<file path="config.mk">
export PLATFORM = asap7
export DESIGN_NAME = alu2_arbiter
export DESIGN_NICKNAME = d
export VERILOG_FILES = /design/src/rtl/alu2_arbiter.sv
export SDC_FILE = /design/constraint.sdc
export NUM_CORES = 1
export LEC_CHECK = 0
export ABC_AREA = 1
export BUFFER_PORTS_ARGS = -buffer_cell BUFx4_ASAP7_75t_R
export CORE_MARGIN = 1.5
export CORE_UTILIZATION = 50
export CORNER = TC
export DETAILED_ROUTE_END_ITERATION = 12
export PLACE_DENSITY = 0.74
export SYNTH_ARGS = -nofsm -noshare
export SYNTH_HDL_FRONTEND = slang
export SYNTH_SLANG_ARGS = --single-unit
</file>
<file path="constraint.sdc">
# times in ps, capacitances in fF
create_clock -name clk -period 410 [get_ports clk]
set_input_delay 0 -clock clk [delete_from_list [all_inputs] [get_ports clk]]
set_output_delay 0 -clock clk [all_outputs]
set_load 1 [all_outputs]
</file>
<file path="src/rtl/alu2_arbiter.sv">
// alu2_arbiter: round-robin arbiter sharing one 2-bit add/xor datapath
// between NREQ requesters, with a single-entry registered response slot.
// Optional perf counters are built when ALU2_ARB_PERF_EN is defined.

// Shared 2-bit datapath: sel=1 -> (a+b) mod 4, sel=0 -> a^b.
module alu2_dp (
  input  logic [1:0] a,
  input  logic [1:0] b,
  input  logic       sel,
  output logic [1:0] y
);
  // The add differs from xor only in the carry from bit 0 into bit 1.
  always_comb begin
    y[0] = a[0] ^ b[0];
    y[1] = a[1] ^ b[1] ^ (sel & a[0] & b[0]);
  end
endmodule

module alu2_arbiter #(
  parameter int NREQ = 4,
  parameter int IDW  = $clog2(NREQ)
) (
  input  logic              clk,
  input  logic              rst_n,
  input  logic [NREQ-1:0]   req_valid,
  output logic [NREQ-1:0]   req_ready,
  input  logic [2*NREQ-1:0] req_a,
  input  logic [2*NREQ-1:0] req_b,
  input  logic [NREQ-1:0]   req_sel,
  output logic              rsp_valid,
  input  logic              rsp_ready,
  output logic [1:0]        rsp_y,
  output logic              rsp_sel,
  output logic [IDW-1:0]    rsp_id
`ifdef ALU2_ARB_PERF_EN
  ,
  output logic [15:0]       perf_add_cnt,
  output logic [15:0]       perf_xor_cnt
`endif
);

  typedef enum logic {EMPTY = 1'b0, FULL = 1'b1} state_t;

  state_t         state;
  logic [IDW-1:0] ptr;
  logic           gnt_found;
  logic [IDW-1:0] gnt_idx;
  logic [1:0]     dp_a;
  logic [1:0]     dp_b;
  logic           dp_sel;
  logic [1:0]     dp_y;
  logic           can_accept;
  logic           accept;

  assign rsp_valid  = (state == FULL);
  assign can_accept = (state == EMPTY) || rsp_ready;
  assign accept     = can_accept && gnt_found;

  // Round-robin search starting at ptr; also steers the winner's operands.
  always_comb begin
    int j;
    gnt_found = 1'b0;
    gnt_idx   = '0;
    dp_a      = '0;
    dp_b      = '0;
    dp_sel    = 1'b0;
    j         = 0;
    for (int k = 0; k < NREQ; k++) begin
      j = int'(ptr) + k;
      if (j >= NREQ) j = j - NREQ;
      if (!gnt_found && req_valid[j]) begin
        gnt_found = 1'b1;
        gnt_idx   = IDW'(j);
        dp_a      = req_a[2*j +: 2];
        dp_b      = req_b[2*j +: 2];
        dp_sel    = req_sel[j];
      end
    end
  end

  // One-hot ready to the winner, only when the slot can take a result.
  always_comb begin
    req_ready = '0;
    if (accept) req_ready[gnt_idx] = 1'b1;
  end

  alu2_dp u_dp (
    .a   (dp_a),
    .b   (dp_b),
    .sel (dp_sel),
    .y   (dp_y)
  );

  // Slot FSM: load on accept (also covers drain+accept), drain to EMPTY otherwise.
  always_ff @(posedge clk or negedge rst_n) begin
    if (!rst_n) begin
      state   <= EMPTY;
      ptr     <= '0;
      rsp_y   <= '0;
      rsp_sel <= 1'b0;
      rsp_id  <= '0;
    end else if (accept) begin
      state   <= FULL;
      rsp_y   <= dp_y;
      rsp_sel <= dp_sel;
      rsp_id  <= gnt_idx;
      ptr     <= (gnt_idx == IDW'(NREQ-1)) ? '0 : gnt_idx + 1'b1;
    end else if (state == FULL && rsp_ready) begin
      state <= EMPTY;
    end
  end

`ifdef ALU2_ARB_PERF_EN
  // Saturating per-op accept counters.
  always_ff @(posedge clk or negedge rst_n) begin
    if (!rst_n) begin
      perf_add_cnt <= '0;
      perf_xor_cnt <= '0;
    end else if (accept) begin
      if (dp_sel && perf_add_cnt != 16'hFFFF) perf_add_cnt <= perf_add_cnt + 16'd1;
      if (!dp_sel && perf_xor_cnt != 16'hFFFF) perf_xor_cnt <= perf_xor_cnt + 16'd1;
    end
  end
`endif

endmodule
</file>
==> results by group <==
Logic synthesis
  – Asr flop ratio synth: 100.0%
  – Post-synthesis compound-gate area fraction: 31.51%
  – Largest family of logic cells by synthesized area: simple AND/OR/NAND/NOR gates
  – Yosys warning count: 1
  – Synthesized flop and latch total: 8
  – Synth cell types: 31
  – Adder-cell share of the synthesized area: 0%
  – Main flop type after synthesis: DFFASRHQNx1
  – Synth top area cells: OAI21x1 (14%), NAND2x1 (13%), DFFASRHQNx1 (12%), AND2x2 (10%), NOR2x1 (9.2%)
  – Avg Inst Size Synth: 0.1094 sq um
  – Post-Synthesis Cells: 227
  – XOR/XNOR Fraction of Synth Area: 3.345%
  – Yosys top cell area share: 13.62%
  – Most common cell in the synthesized netlist: NAND2x1
  – Mapped Area: 24.84 sq um
  – Fraction of the mapped netlist area in simple logic gates: 43.84%
  – Cell taking the most area after synthesis: OAI21x1
  – Post-synth top cells: NAND2x1 (37), AND2x2 (29), OAI21x1 (29)
  – Seq/Total Area, Yosys: 12.21%

Timing
  – Pins Over Slew Limit: 0
  – Max Clock Freq: 2508 MHz
  – Slew @ Worst Pin: 67.19 ps
  – Relative slew slack: 79.00%
  – Hold Fails Final Rpt: 0
  – Clk_skew: 2.070 ps
  – Setup TNS: 0 ps
  – Period minus WS final: 398.7 ps
  – Unrepaired setup endpoints after global routing: false
  – Period utilisation layout: 97.24%
  – Final count of negative-setup-slack endpoints: 0
  – Minimum hold slack: 10.64 ps

Worst setup path
  – CP max stage delay: 55 ps
  – CP max stage cell: DFFASRHQNx1
  – Setup CP Type: register to output pin
  – CP required: 410 ps
  – Crit path buf inv count: 4
  – Critical Path Fanout Max: 5
  – Worst Path Arrival: 399 ps
  – Crit path max-delay family: simple AND/OR/NAND/NOR gates
  – Crit path launch type: register
  – CP Cell Sequence: BUFx3 -> BUFx3 -> XNOR2x2 -> NAND2x2 -> AOI21x1 -> NAND2x1 -> NOR2x1 -> OR3x2 -> AND2x4 -> INVx1 -> NOR2x1 -> BUFx4
  – Crit. End Element: output pin

Floorplan
  – Top Ports: 37
  – Die area: 101.0 sq um
  – Die Span Y: 10.05 microns
  – Row count: 25
  – Core area: 47.39 sq um
  – Horiz. Die Dim: 10.05 microns
  – Starting density of the core: 52.43%

Cells and area
  – Share of cells above drive strength 1: 39.64%
  – Syn-to-layout area delta: 24.36%
  – Fin nets: 309
  – Fin cells: 330
  – Area of the multi-input gates: 19.57 sq um
  – # diodes: 0
  – FILL cells: 301
  – Reg area: 3.033 sq um

Routing
  – Router iterations before antenna repair: 2
  – Via count: 1974
  – Initial drt markers: 7
  – Final wirelength: 477 microns
  – Wl on M2: 188 microns
  – Avg Vias per Cell: 5.982
  – M3 Routed Length: 238 microns
  – DRC: 0
  – DRT antenna net count: 0
  – M4 wire len: 31 microns
  – Wire length per cell: 1.445 microns

Placement
  – HPWL Detailed: 406.1 microns
  – Placed Cells: 316
  – Routability cong.: 0.5030
  – Port bufs: 36

GRT
  – First-pass GRT wire length: 820 microns
  – Global route overflow: 0
  – Global Route Usage Sum: 6.060%
  – Via count of the first global-routing pass: 1900
  – Largest net degree at the start of global routing: 23

Run
  – Max-Cap Viols: 0

Clocking
  – Root buffer cell: BUFx2
  – CTS Sinks: 8
  – CTS tree: done
  – # H-tree levels: 1
  – Clock Pin Slew Worst Setup and Hold Paths: 16 ps
  – Buffer depth of the longest clock path: 2
  – CTS Buf Count: 3
  – Clk Latency, worst-skew pair: 37 ps

Outcome
  – Status: finished, final reports clean

Worst hold path
  – HP Class: primary input to register
-- path summary, 6_finish.rpt --
| kind | endpoint | depth (start not counted) | slack (ps) | from |
|---|---|---|---|---|
| hold / removal | rsp_valid | 4 | 11 | rsp_ready |
| setup reg to reg | rsp_y[1] | 12 | 36 | ptr[0] |
| setup / recovery | req_ready[3] | 12 | 11 | ptr[0] |
| hold reg to reg | rsp_y[0] | 1 | 60 | rsp_y[0] |
| max in group asynchronous | rsp_y[0] | 4 | 383 | rst_n |
| min in group asynchronous | rsp_valid | 4 | 12 | rst_n |
-- cell type report --
type / count / area share (%)
tie cells: 8 / 1.133
flip-flops and latches: 8 / 9.816
repair buffers: 55 / 17.08
inverters: 19 / 3.209
well taps: 50 / 4.719
multi-input cells: 187 / 63.33
clock buffers: 3 / 0.7079
-- worst register-to-register path: stages, from the launching register on --
cell and delay (ps):
DFFASRHQNx1 55, BUFx3 27, BUFx3 23, XNOR2x2 45
NAND2x2 23, AOI21x1 32, NAND2x1 30, BUFx3 25
OAI21x1 11, NOR2x1 13, XOR2x2 30, XOR2x1 26
OAI21x1 13
-- logic make-up after synthesis --
group           Yosys count
buf+inv                  31
other cells               1
xor+xnor                  5
simple gates            111
compound gates           71
flops                     8
-- placed cells by master, fill, tap and decap left out, types with 6 or more instances in the layout --
cell type	instances
INVx1	15
NOR2x1	26
OAI21x1	29
AOI21x1	18
AO21x1	12
DFFASRHQNx1	8
BUFx2	7
BUFx3	15
BUFx4	36
NAND3x1	12
AND2x2	29
OA21x2	6
NAND2x1	37
TIEHIx1	8
-- flip-flops by register name, indices dropped and copies added (netlist names) --
name and count:
rsp_sel 1, rsp_valid 1, ptr 2, rsp_y 2, rsp_id 2
-- through the flow --
step                cell area, sq um  utilization (%)  setup WS (ps)
CTS                            30.44            64.25          2.044
finish                         30.90            65.20          11.32
global route                   30.90            65.20        0.02331
detailed placement             29.76            62.80          17.94
global placement               29.76            62.80          22.34
floorplan                      25.15                -          80.08
-- per-layer routing --
layer  GRT usage [%]  vias up  share of wire (%)
M7                 0        -                  0
M6                 0        0                  0
M5             1.763        0                4.0
M4             1.217       19                6.5
M3             12.82       81                 50
M2             13.25     1043                 39
M1                 -      831                  -
-- repair_timing --
| item | in CTS | in global routing |
|---|---|---|
| pin swaps | 0 | 2 |
| endpoints found under the hold margin | 9 | 0 |
| setup buffers | 2 | 5 |
| hold buffers | 4 | 0 |
| gates resized for setup | 0 | 1 |
| setup endpoints to repair | 4 | 3 |
Power is left out: the tool's default activity adds up to more than one toggle a clock period on the data nets, which glitch-free logic cannot reach.
